[src/rtl/led_rgb_scheduler.sv]
// ---------------------------------------------------------------------------
// led_rgb_scheduler
//
// This block shares one board RGB LED between NUM_REQ status requesters, for
// example a PS heartbeat, link-up or error source. The LED itself is driven by
// the led_rgb blinker.
//
// Arbitration uses fixed priority, and index 0 is the highest. Once a
// requester owns the LED, it keeps it for at least MIN_SLOT cycles before a
// higher-priority request can take it. If the owner drops its request, the
// LED is released at once.
//
// Before the LED goes to the next owner, the blinker's status feedback is
// used to let any running pattern finish (drain).
//
// Ports:
//   clk                   clock
//   reset                 synchronous, active-high reset
//   req[NUM_REQ]          level request, bit i = requester i
//   req_color[3*NUM_REQ]  per requester {b,g,r} enable mask, slice [3i+2:3i]
//   req_blink[NUM_REQ]    per requester: 1 = blink, 0 = constant on
//   req_duration[32*N]    per requester blink half-period, slice [32i+31:32i]
//   led_sts[3]            {B,G,R} pattern-running status from the blinker
//   enable_/mode_/holded_/duration_{r,g,b}
//                         blinker controls (all registered)
//   grant[NUM_REQ]        one-hot current owner, 0 when none
//   busy                  scheduler is not idle
//   drain_timeout         one-cycle pulse when a drain gives up waiting
// ---------------------------------------------------------------------------
module led_rgb_scheduler #(
  parameter int unsigned NUM_REQ       = 4,
  parameter int unsigned MIN_SLOT      = 1000,
  parameter int unsigned DRAIN_TIMEOUT = 200000000
) (
  input  logic                    clk,
  input  logic                    reset,
  input  logic [NUM_REQ-1:0]      req,
  input  logic [3*NUM_REQ-1:0]    req_color,
  input  logic [NUM_REQ-1:0]      req_blink,
  input  logic [32*NUM_REQ-1:0]   req_duration,
  input  logic [2:0]              led_sts,
  output logic                    enable_r,
  output logic                    enable_g,
  output logic                    enable_b,
  output logic                    mode_r,
  output logic                    mode_g,
  output logic                    mode_b,
  output logic                    holded_r,
  output logic                    holded_g,
  output logic                    holded_b,
  output logic [31:0]             duration_r,
  output logic [31:0]             duration_g,
  output logic [31:0]             duration_b,
  output logic [NUM_REQ-1:0]      grant,
  output logic                    busy,
  output logic                    drain_timeout
);

  typedef enum logic [1:0] {S_IDLE, S_ACTIVE, S_DRAIN} state_t;

  state_t               state_q, state_d;
  logic [31:0]          slot_cnt_q, slot_cnt_d;
  logic [31:0]          drain_cnt_q, drain_cnt_d;
  logic [2:0]           enable_q, enable_d;   // {b,g,r}
  logic [2:0]           holded_q, holded_d;   // {b,g,r}
  // All three channels always receive the same mode and duration, so one
  // register drives each of them.
  logic                 mode_q, mode_d;
  logic [31:0]          dur_q, dur_d;
  logic [NUM_REQ-1:0]   grant_q, grant_d;
  logic                 busy_q, busy_d;
  logic                 timeout_q, timeout_d;

  // Per-requester views of the packed configuration buses.
  logic [2:0]  color_arr [NUM_REQ];
  logic [31:0] dur_arr   [NUM_REQ];

  for (genvar gi = 0; gi < NUM_REQ; gi++) begin : g_slice
    assign color_arr[gi] = req_color[3*gi +: 3];
    assign dur_arr[gi]   = req_duration[32*gi +: 32];
  end

  // Fixed-priority winner: scanning from the top down leaves the lowest
  // set index in place.
  logic [NUM_REQ-1:0] win_onehot;
  logic [2:0]         win_color;
  logic               win_blink;
  logic [31:0]        win_dur;

  always_comb begin
    win_onehot = '0;
    win_color  = '0;
    win_blink  = 1'b0;
    win_dur    = '0;
    for (int i = int'(NUM_REQ) - 1; i >= 0; i--) begin
      if (req[i]) begin
        win_onehot    = '0;
        win_onehot[i] = 1'b1;
        win_color     = color_arr[i];
        win_blink     = req_blink[i];
        win_dur       = dur_arr[i];
      end
    end
  end

  // The owner is identified by grant_q.
  // Subtracting 1 from a one-hot value yields a mask of every lower
  // (i.e. higher-priority) index.
  logic [NUM_REQ-1:0] higher_mask;
  logic               owner_req;
  logic               higher_req;
  logic               win_blink_eff;

  assign higher_mask   = grant_q - NUM_REQ'(1);
  assign owner_req     = |(req & grant_q);
  assign higher_req    = |(req & higher_mask);
  // A zero half-period cannot be shown as constant-on, so it is forced to
  // blink mode.
  assign win_blink_eff = win_blink | (win_dur == 32'd0);

  always_comb begin
    state_d     = state_q;
    slot_cnt_d  = slot_cnt_q;
    drain_cnt_d = drain_cnt_q;
    enable_d    = enable_q;
    holded_d    = holded_q;
    mode_d      = mode_q;
    dur_d       = dur_q;
    grant_d     = grant_q;
    timeout_d   = 1'b0;

    unique case (state_q)
      S_IDLE: begin
        enable_d    = '0;
        holded_d    = '0;
        grant_d     = '0;
        mode_d      = 1'b0;
        dur_d       = '0;
        slot_cnt_d  = '0;
        drain_cnt_d = '0;
        // Wait for a dark LED, in case the blinker was not reset together
        // with this block.
        if (|req && (led_sts == 3'b000)) begin
          state_d  = S_ACTIVE;
          enable_d = win_color;
          mode_d   = win_blink_eff;
          holded_d = {3{win_blink_eff}} & win_color;
          dur_d    = win_dur;
          grant_d  = win_onehot;
        end
      end

      S_ACTIVE: begin
        if (slot_cnt_q < MIN_SLOT) begin
          slot_cnt_d = slot_cnt_q + 32'd1;
        end
        // An owner drop releases immediately. Higher-priority requesters
        // must wait out the minimum slot.
        if (!owner_req || (higher_req && (slot_cnt_q >= MIN_SLOT))) begin
          state_d     = S_DRAIN;
          enable_d    = '0;
          holded_d    = '0;
          grant_d     = '0;
          drain_cnt_d = '0;
          // mode/duration are kept so the current half-period can finish.
        end
      end

      S_DRAIN: begin
        // For the first two cycles, status may still reflect the blinker's
        // previous state, so it is not trusted.
        if ((drain_cnt_q >= 32'd2) && (led_sts == 3'b000)) begin
          state_d = S_IDLE;
          mode_d  = 1'b0;
          dur_d   = '0;
        end else if (drain_cnt_q >= DRAIN_TIMEOUT) begin
          state_d   = S_IDLE;
          mode_d    = 1'b0;
          dur_d     = '0;
          timeout_d = 1'b1;
        end else begin
          drain_cnt_d = drain_cnt_q + 32'd1;
        end
      end

      default: begin
        state_d = S_IDLE;
      end
    endcase

    busy_d = (state_d != S_IDLE);
  end

  always_ff @(posedge clk) begin
    if (reset) begin
      state_q     <= S_IDLE;
      slot_cnt_q  <= '0;
      drain_cnt_q <= '0;
      enable_q    <= '0;
      holded_q    <= '0;
      mode_q      <= 1'b0;
      dur_q       <= '0;
      grant_q     <= '0;
      busy_q      <= 1'b0;
      timeout_q   <= 1'b0;
    end else begin
      state_q     <= state_d;
      slot_cnt_q  <= slot_cnt_d;
      drain_cnt_q <= drain_cnt_d;
      enable_q    <= enable_d;
      holded_q    <= holded_d;
      mode_q      <= mode_d;
      dur_q       <= dur_d;
      grant_q     <= grant_d;
      busy_q      <= busy_d;
      timeout_q   <= timeout_d;
    end
  end

  assign enable_r      = enable_q[0];
  assign enable_g      = enable_q[1];
  assign enable_b      = enable_q[2];
  assign holded_r      = holded_q[0];
  assign holded_g      = holded_q[1];
  assign holded_b      = holded_q[2];
  assign mode_r        = mode_q;
  assign mode_g        = mode_q;
  assign mode_b        = mode_q;
  assign duration_r    = dur_q;
  assign duration_g    = dur_q;
  assign duration_b    = dur_q;
  assign grant         = grant_q;
  assign busy          = busy_q;
  assign drain_timeout = timeout_q;

endmodule

[config.mk]
export PLATFORM = asap7
export DESIGN_NAME = led_rgb_scheduler
export DESIGN_NICKNAME = d
export VERILOG_FILES = /design/src/rtl/led_rgb_scheduler.sv
export SDC_FILE = /design/constraint.sdc
export NUM_CORES = 1
export LEC_CHECK = 0
export ABC_AREA = 0
export BUFFER_PORTS_ARGS = -buffer_cell BUFx2_ASAP7_75t_R
export CAP_MARGIN = 20
export CORE_ASPECT_RATIO = 1.25
export CORE_MARGIN = 1
export CORE_UTILIZATION = 57
export CORNER = TC
export CTS_BUF_LIST = BUFx4_ASAP7_75t_R
export CTS_CLUSTER_SIZE = 12
export DETAILED_ROUTE_END_ITERATION = 6
export MAX_ROUTING_LAYER = M5
export PLACE_DENSITY = 0.9
export SLEW_MARGIN = 0
export SYNTH_ARGS = -nofsm -noshare
export SYNTH_HDL_FRONTEND = slang
export SYNTH_SLANG_ARGS = --single-unit
[constraint.sdc]
# times in ps, capacitances in fF
create_clock -name clk -period 1050 [get_ports clk]
set_input_delay 52.5 -clock clk [delete_from_list [all_inputs] [get_ports clk]]
set_output_delay 52.5 -clock clk [all_outputs]
set_load 1 [all_outputs]
Word level (Yosys, flattened, before mapping) --
Index checks and enable logic that the tools add are counted. Widths: inputs -> output; s select.
Word-level totals: flip-flop bits (word level) 111, input bits 153, output and inout port bits 111, word-level logic and storage cells 93
Cells by class: add/subtract/negate cells 3, order comparisons 4, equality and inequality tests 7, mux-type cells 44, bitwise gates (word level) 5, reductions and logical operators 20
Operators by type and width (number):
- $mux 32 | 11
- $pmux 32 s2 | 2
- $pmux 32 s3 | 1
- $add 32x1->32 const B | 2
- $ge 32x10->1 const B | 1
- $ge 32x2->1 const B | 1
- $ge 32x28->1 const B | 1
- $logic_not 32->1 | 1
- $lt 32x10->1 const B | 1
- $mux 4 | 6
- $mux 3 | 7
- $pmux 3 s2 | 2
- $reduce_or 4->1 | 3
- $and 4x4->4 | 2
- $mux 1 | 8
- $mux 2 | 4
- $ne 2x2->1 const B | 4
- $pmux 4 s2 | 1
- $pmux 2 s3 | 1
- $reduce_and 2->1 | 3
- $reduce_bool 2->1 | 3
- $reduce_and 4->1 | 1
- $sub 4x1->4 const B | 1
- $and 3x3->3 | 1
- other kinds (13) | 15

Logic depth before layout (Yosys ltp) --
Gate-level depths: netlist of the first run.
depth after elaboration 9, mapped depth 9

Worst setup path before layout of the first run --
OpenSTA, ideal clock, no wires.
path kind reg2reg, start point register drain_cnt_q[1], end point register drain_cnt_q[19], setup time 17.2 ps, arrival 377.5 ps, path slack 655.2 ps, cell stages (with the launch flop) 10, path buffers 1, clock period less this slack 394.8 ps, cell sequence DFFHQNx1 OR4x1 OR3x1 OR4x1 OR3x1 OR2x2 OR4x1 BUFx3 XOR2x2 AND2x2
Between the ends: cells in the longest elaborated chain, start to end 4
RTL lines:
- from (decl) | RTL line 63 | logic [31:0] drain_cnt_q, drain_cnt_d;
- from (signal assigned) | RTL line 209 | drain_cnt_q <= drain_cnt_d;
- $add 32x1->32 or $ge 32x2->1 (tied branches) | RTL line 182, 172
- $mux 32 or $logic_and 1x1->1 (tied branches) | RTL line 176, 172
- $mux 32 or $ne 2x2->1 (tied branches)
- $pmux 32 s3 or $reduce_and 4->1 (tied branches)
Several ways; a longest one is shown, not always the timed one. The select of a mux whose other input is x is not followed. A chain may end at the register's enable or synchronous reset.

Worst setup path in the final report of the first run --
start point input port req[0], end point register drain_cnt_q[19]
Between the ends: cells in the longest elaborated chain, start to end 6
RTL lines:
- from (decl) | RTL line 37 | input logic [NUM_REQ-1:0] req,
- $and 4x4->4, on equally long branches | RTL line 115, 116
- $reduce_or 4->1, on equally long branches | RTL line 115, 116
- $logic_not 1->1 or $logic_and 1x1->1 (tied branches) | RTL line 159 | if (!owner_req || (higher_req && (slot_cnt_q >= MIN_SLOT))) begin
- $logic_or 1x1->1 * | RTL line 159
- $ne 2x2->1 (no line) *
- $reduce_and 4->1 (no line) *
Every way passes the cells marked *; elsewhere a longest branch is shown, timed or not.

==> key figures, run 1 <==
STA
  • Worst Skew: 6.586 ps
  • Minimum clock period: 504.5 ps
  • Worst slew pin tran: 268.1 ps
  • Max Fclk: 1982 MHz
  • Final Setup Violations: 0
  • Slew margin rel.: 16.21%
  • Period utilization: 48.05%
  • Min Hold Slack: 22.56 ps
  • Final setup TNS: 0 ps
  • Final-report hold violation count: 0
  • Final slew viol count: 0
  • RSZ-0062 raised after global routing: no

Logic synthesis
  • Synth area leaders: DFFHQNx1 35%, BUFx2 8.8%, NOR2x1 6.4%, AND3x1 5.0%, AO21x1 5.0%
  • Synthesized Nets: 920
  • Post-synthesis xor/xnor area fraction: 2.587%
  • Main combinational cell family by area after synthesis: simple AND/OR/NAND/NOR gates
  • Synth cell types: 30
  • Post-synth top area share: 34.81%
  • Fraction of registers with async set or reset after synthesis: 0%
  • Main synth FF type: DFFHQNx1
  • Synth Cell Area: 92.98 µm²
  • Largest area contributor in the netlist: DFFHQNx1
  • Synth Register Bits: 111
  • Compound-Gate Fraction of Synth Area: 23.30%
  • Yosys warns: 1
  • Adder-cell share of the synthesized area: 0%
  • Cells after synthesis: 767
  • Sequential element share of the synthesized area: 34.81%
  • Avg Inst Size Synth: 0.1212 µm²
  • Simple-Gate Fraction of Synth Area: 27.65%

Clock tree
  • Clock Path Buffers: 2
  • CTS Sinks: 111
  • Clock slew at reported path FFs: 32 ps
  • H-tree depth: 3
  • # hold bufs at CTS: 0
  • Num CTS Buffers: 9
  • Clk Latency, worst-skew pair: 69 ps
  • Post-cts resize count: 0
  • Post-CTS Setup Inserts: 0
  • CTS tree: done
  • Clock Tree Root: BUFx4

Finish
  • Commonest non-fill, non-tap cells in the layout: 263 x BUFx2, 111 x DFFHQNx1, 68 x NOR2x1
  • Synth-to-Final Area Change: 16.75%
  • Nets@finish: 1082
  • Share of layout cells above drive strength 1: 41.11%
  • ANT cells: 0
  • Commonest non-fill, non-tap cell in the layout: BUFx2

Worst setup path
  • Critical path startpoint: req[0]
  • Worst Path Arrival: 559 ps
  • CP Class: input port to flop
  • R2R Path Start: drain_cnt_q[1]$_SDFFE_PP0P_
  • Worst setup EP type: flop
  • Worst path required time: 1105 ps
  • Crit path max fanout: 41
  • Startpoint Class: input port

Hold path
  • Hold Crit Class: input port to flop
  • Hold_sp: req_duration[126]

Route
  • WL final: 2.392 mm
  • M4 WL: 336 µm
  • Vias per cell: 7.403
  • WL M3: 1.199 mm
  • Wl on M2: 741 µm
  • Vias: 7684
  • First-pass detailed-route iteration total: 5
  • Antenna-violating nets left: 0
  • Drt initial violations: 240
  • DR WL/cell: 2.304 µm
  • Residual DRC: 0

Place
  • PortBufs: 263
  • Post-DP HPWL: 1.895 mm
  • Routability Congestion: 0.6439

Global routing
  • Grt total ovfl: 0
  • Vias in the first global route: 7140
  • Largest net degree at the start of global routing: 42
  • First-pass GRT wire length: 3.613 mm
  • GRT Total Usage: 16.82%

Run status
  • Outcome: finished clean

Power
  • Leak Pwr: 0.09895 µW
  • Cell Pwr Density: 2084 mW/mm²
  • VDD IR max: 759.8 µV

Floorplanning
  • Starting Density: 58.12%
  • Core Region: 160.0 µm²
  • DIE HEIGHT: 16.28 µm
  • Ports: 264
  • Chip width: 13.42 µm
  • Rows: 52
  • Die area: 218.5 µm²

Job
  • Maxcap violations: 0
[sequential cells by signal, summed over array words and instances, names as in the netlist]
name           flops
state_q            2
drain_timeout      1
grant              4
mode_b             1
busy               1
duration_b        32
holded_q           3
enable_q           3
slot_cnt_q        32
drain_cnt_q       32
[per-stage QoR]
| step | total power [µW] | cell area (µm²) | worst slack (ps) | util, % | cells |
|---|---|---|---|---|---|
| finish | 226.2 | 108.5 | 545.5 | 67.85 | 1038 |
| floorplan | 156.1 | 92.98 | 655.2 | - | 767 |
| global route | 230.9 | 108.5 | 536.5 | 67.85 | 1038 |
| CTS | 226.1 | 108.5 | 566.4 | 67.85 | 1038 |
| global placement | 168.9 | 107.0 | 494.5 | 66.90 | 1022 |
| detailed placement | 169.1 | 107.0 | 490.2 | 66.90 | 1022 |
[cell usage after synthesis, types with 6 or more instances]
master,number
OR3x1,31
AO221x1,30
AND5x1,6
AOI21x1,14
INVx1,59
AO21x1,53
AND4x1,11
XOR2x2,7
AND3x1,53
OR4x1,32
NAND2x1,16
OR5x1,8
XNOR2x2,8
AND2x2,14
OA21x2,20
DFFHQNx1,111
NOR2x1,68
OR2x2,40
OAI21x1,20
OA211x2,9
AO22x1,28
BUFx2,112
[power breakdown]
| part | leakage, µW | switching, µW | internal [µW] | total (µW) |
|---|---|---|---|---|
| clock | 0.00179 | 43.2 | 19.0 | 62.2 |
| combinational | 0.0728 | 17.6 | 19.5 | 37.2 |
| sequential | 0.0243 | 1.09 | 126 | 127 |
[cells by family (layout without fill, tap and decap cells)]
kind of cell	count (synthesis)	count (layout)
simple gates	281	281
xor+xnor	15	15
buf+inv	172	339
flops	111	111
compound gates	188	188
[worst max-delay path, stage by stage]
cell and delay, ps:
BUFx2 66, INVx1 132, AND4x1 49, OA33x2 46, OA211x2 54, OR4x1 69
XOR2x2 45, AND2x2 19
[final timing paths]
| kind | endpoint | slack (ps) | cells after the start |
|---|---|---|---|
| max | drain_cnt_q[19]$_SDFFE_PP0P_ | 546 | 8 |
| max reg2reg | drain_cnt_q[19]$_SDFFE_PP0P_ | 621 | 8 |
| min | duration_b[30]$_SDFFE_PP0P_ | 23 | 3 |
| min reg2reg | slot_cnt_q[9]$_SDFFE_PP0P_ | 50 | 1 |
[layer usage]
| metal | share of wire [%] | GRT usage (%) | vias to the layer above |
|---|---|---|---|
| M7 | 0 | - | - |
| M6 | 0 | - | 0 |
| M5 | 4.8 | 4.617 | 0 |
| M4 | 14 | 3.941 | 124 |
| M3 | 50 | 27.99 | 640 |
| M2 | 31 | 26.00 | 3945 |
| M1 | - | - | 2975 |
[layout make-up]
type                       count  area (µm²)
fill                         881       51.42
inverter                      59       2.581
tap                          104       3.033
sequential                   111       32.37
timing repair buffer         264       19.26
clock inverter                 7      0.6124
clock buffer                   9      0.9185
multi-input combinational    484       49.78
Note: power is estimated with default switching activity, not from simulation.
==> run 2: changes to the inputs <==
--- a/config.mk
+++ b/config.mk
@@ -10,13 +10,13 @@
 export CAP_MARGIN = 20
 export CORE_ASPECT_RATIO = 1.25
 export CORE_MARGIN = 1
-export CORE_UTILIZATION = 57
+export CORE_UTILIZATION = 53
 export CORNER = TC
 export CTS_BUF_LIST = BUFx4_ASAP7_75t_R
 export CTS_CLUSTER_SIZE = 12
 export DETAILED_ROUTE_END_ITERATION = 6
 export MAX_ROUTING_LAYER = M5
-export PLACE_DENSITY = 0.9
+export PLACE_DENSITY = 0.84
 export SLEW_MARGIN = 0
 export SYNTH_ARGS = -nofsm -noshare
 export SYNTH_HDL_FRONTEND = slang
==> constraint.sdc (replaced) <==
# times in ps, capacitances in fF
create_clock -name clk -period 495 [get_ports clk]
set_input_delay 24.75 -clock clk [delete_from_list [all_inputs] [get_ports clk]]
set_output_delay 24.75 -clock clk [all_outputs]
set_load 1 [all_outputs]
==> key figures, run 2 (synthesized netlist as in run 1, its figures left out) <==
Power
  • Design Power: 472.9 µW (+110%)
  • Leak Pwr: 0.1000 µW (+1.1%)
  • VDD IR max: 1482 µV (+95%)
  • Cell Pwr Density: 4316 mW/mm² (+110%)

Finish
  • Nets@finish: 1095 (+1.2%)
  • Synth-to-Final Area Change: 17.83%
  • ANT cells: 0 (unchanged)
  • Share of layout cells above drive strength 1: 41.80% (+0.69 points)
  • Commonest non-fill, non-tap cell in the layout: BUFx2
  • Cell Count, Final, Fillers Out: 1053 (+1.4%)
  • Layout Utilization: 63.83% (-4.0 points)
  • Commonest non-fill, non-tap cells in the layout: 269 x BUFx2, 111 x DFFHQNx1, 68 x NOR2x1

Global routing
  • Vias in the first global route: 7272 (+1.8%)
  • GRT Total Usage: 16.57% (-0.25 points)
  • Largest net degree at the start of global routing: 40 (-4.8%)
  • First-pass GRT wire length: 3.770 mm (+4.3%)
  • Grt total ovfl: 0 (unchanged)

Clock tree
  • Num CTS Buffers: 9 (unchanged)
  • Clk Latency, worst-skew pair: 68 ps (about the same)
  • CTS Sinks: 111 (unchanged)
  • CTS tree: done
  • Clock slew at reported path FFs: 29 ps (-3 ps)
  • Post-cts resize count: 0 (unchanged)
  • Clock Tree Root: BUFx4
  • H-tree depth: 3 (unchanged)
  • Clock Path Buffers: 2 (unchanged)

Floorplanning
  • Core Region: 171.6 µm² (+7.3%)
  • Die area: 232.7 µm² (+6.5%)
  • Starting Density: 54.17% (-3.9 points)
  • Chip width: 13.85 µm (+3.2%)
  • DIE HEIGHT: 16.81 µm (+3.2%)
  • Rows: 54 (+3.8%)
  • Ports: 264 (unchanged)

STA
  • Worst slew pin tran: 220.8 ps (-47.36 ps)
  • Max Fclk: 2332 MHz
  • Final slew viol count: 0 (unchanged)
  • Final Setup Violations: 0 (unchanged)
  • Final-report hold violation count: 0 (unchanged)
  • Final setup TNS: 0 ps (unchanged)
  • Min Hold Slack: 5.026 ps (-17.54 ps)
  • Period utilization: 86.63%
  • Worst Skew: 5.002 ps (-1.584 ps)
  • RSZ-0062 raised after global routing: no
  • Slew margin rel.: 31.01% (+15 points)
  • Minimum clock period: 428.8 ps

Worst setup path
  • Worst path required time: 550 ps (-554 ps)
  • Slowest-stage cell, CP: DFFHQNx1
  • CP Class: flop to flop
  • Flop2flop setup slack: 66 ps (-555 ps)
  • Worst setup EP type: flop
  • Crit path cell chain: OR4x1 > OA21x2 > OR5x1 > AND3x1 > NAND3x1 > AND2x2 > AND3x1 > AO21x1
  • CP most frequent cell: AND3x1
  • Worst Path Arrival: 484 ps (-75 ps)
  • Startpoint Class: flop
  • Crit path max fanout: 31 (-24%)
  • CP peak stage delay: 72 ps (-60 ps)

Route
  • Antenna-violating nets left: 0 (unchanged)
  • Drt initial violations: 243 (+1.3%)
  • First-pass detailed-route iteration total: 4 (-1)
  • WL final: 2.498 mm (+4.4%)
  • Vias per cell: 7.484 (+1.1%)
  • Residual DRC: 0 (unchanged)
  • Vias: 7881 (+2.6%)
  • DR WL/cell: 2.372 µm (+2.9%)

Place
  • Routability Congestion: 0.6640 (+3.1%)
  • Dpl cells: 1033 (+1.1%)
  • PortBufs: 263 (unchanged)
  • Post-DP HPWL: 1.981 mm (+4.5%)

Run status
  • Outcome: finished clean

Hold path
  • Hold Crit Class: input port to flop

Job
  • Maxcap violations: 0 (unchanged)
[run 2: cell types whose count changed in the layout (fill, tap and decap cells not counted), moves of 2 or more]
cell | before | now
INVx3 | 0 | 2
BUFx2 | 263 | 269
INVx5 | 2 | 0
BUFx3 | 1 | 7
[run 2: per-stage QoR]
step                      instance area [µm²]  worst slack, ps
after floorplan                         92.98            100.2
after global placement                  107.8            77.27
after detailed placement                107.8            75.27
after CTS                               109.5            74.40
after global routing                    109.6            62.81
final                                   109.6            66.16
[run 2: repair_timing]
action | 4_1_cts | 5_1_grt
endpoints found under the hold margin | 5 | 1
hold buffers | 5 | 1
setup buffers | 0 | 0
[run 2: path summary, 6_finish.rpt]
check / from / end / cells past startpoint
worst max-delay path: drain_cnt_q[15]$_SDFFE_PP0P_ / duration_b[20]$_SDFFE_PP0P_ / 8
worst min-delay path: req_duration[127] / duration_b[31]$_SDFFE_PP0P_ / 3
worst max register to register: drain_cnt_q[15]$_SDFFE_PP0P_ / duration_b[20]$_SDFFE_PP0P_ / 8
worst min register to register: slot_cnt_q[9]$_SDFFE_PP0P_ / slot_cnt_q[9]$_SDFFE_PP0P_ / 1
[run 2: worst max-delay path, delay by kind of cell (launching register included)]
kind,cells,cell delay (ps)
and+or+nand+nor,6,283
AOI/OAI and AO/OA,2,48
DFF,1,72
[run 2: layout make-up]
type / count / area (µm²)
Clock inverter: 4 / 0.2916
Fill cell: 965 / 62.08
Clock buffer: 10 / 1.021
Inverter: 59 / 2.581
Sequential cell: 111 / 32.37
Timing Repair Buffer: 277 / 20.37
Multi-Input combinational cell: 484 / 49.78
Tap cell: 108 / 3.149
[run 2: report_power, final]
group / total, µW / switching [µW] / internal (µW)
Clock: 123 / 82.9 / 39.8
Sequential: 269 / 2.01 / 267
Combinational: 81.3 / 38.7 / 42.5
[run 2: per-layer routing]
metal	track usage, %	vias to the layer above	routed length [µm]
M1	-	2999	-
M2	26.70	4104	825
M3	26.92	645	1231
M4	3.602	133	317
M5	4.528	0	123
M6	-	0	0
M7	-	-	0
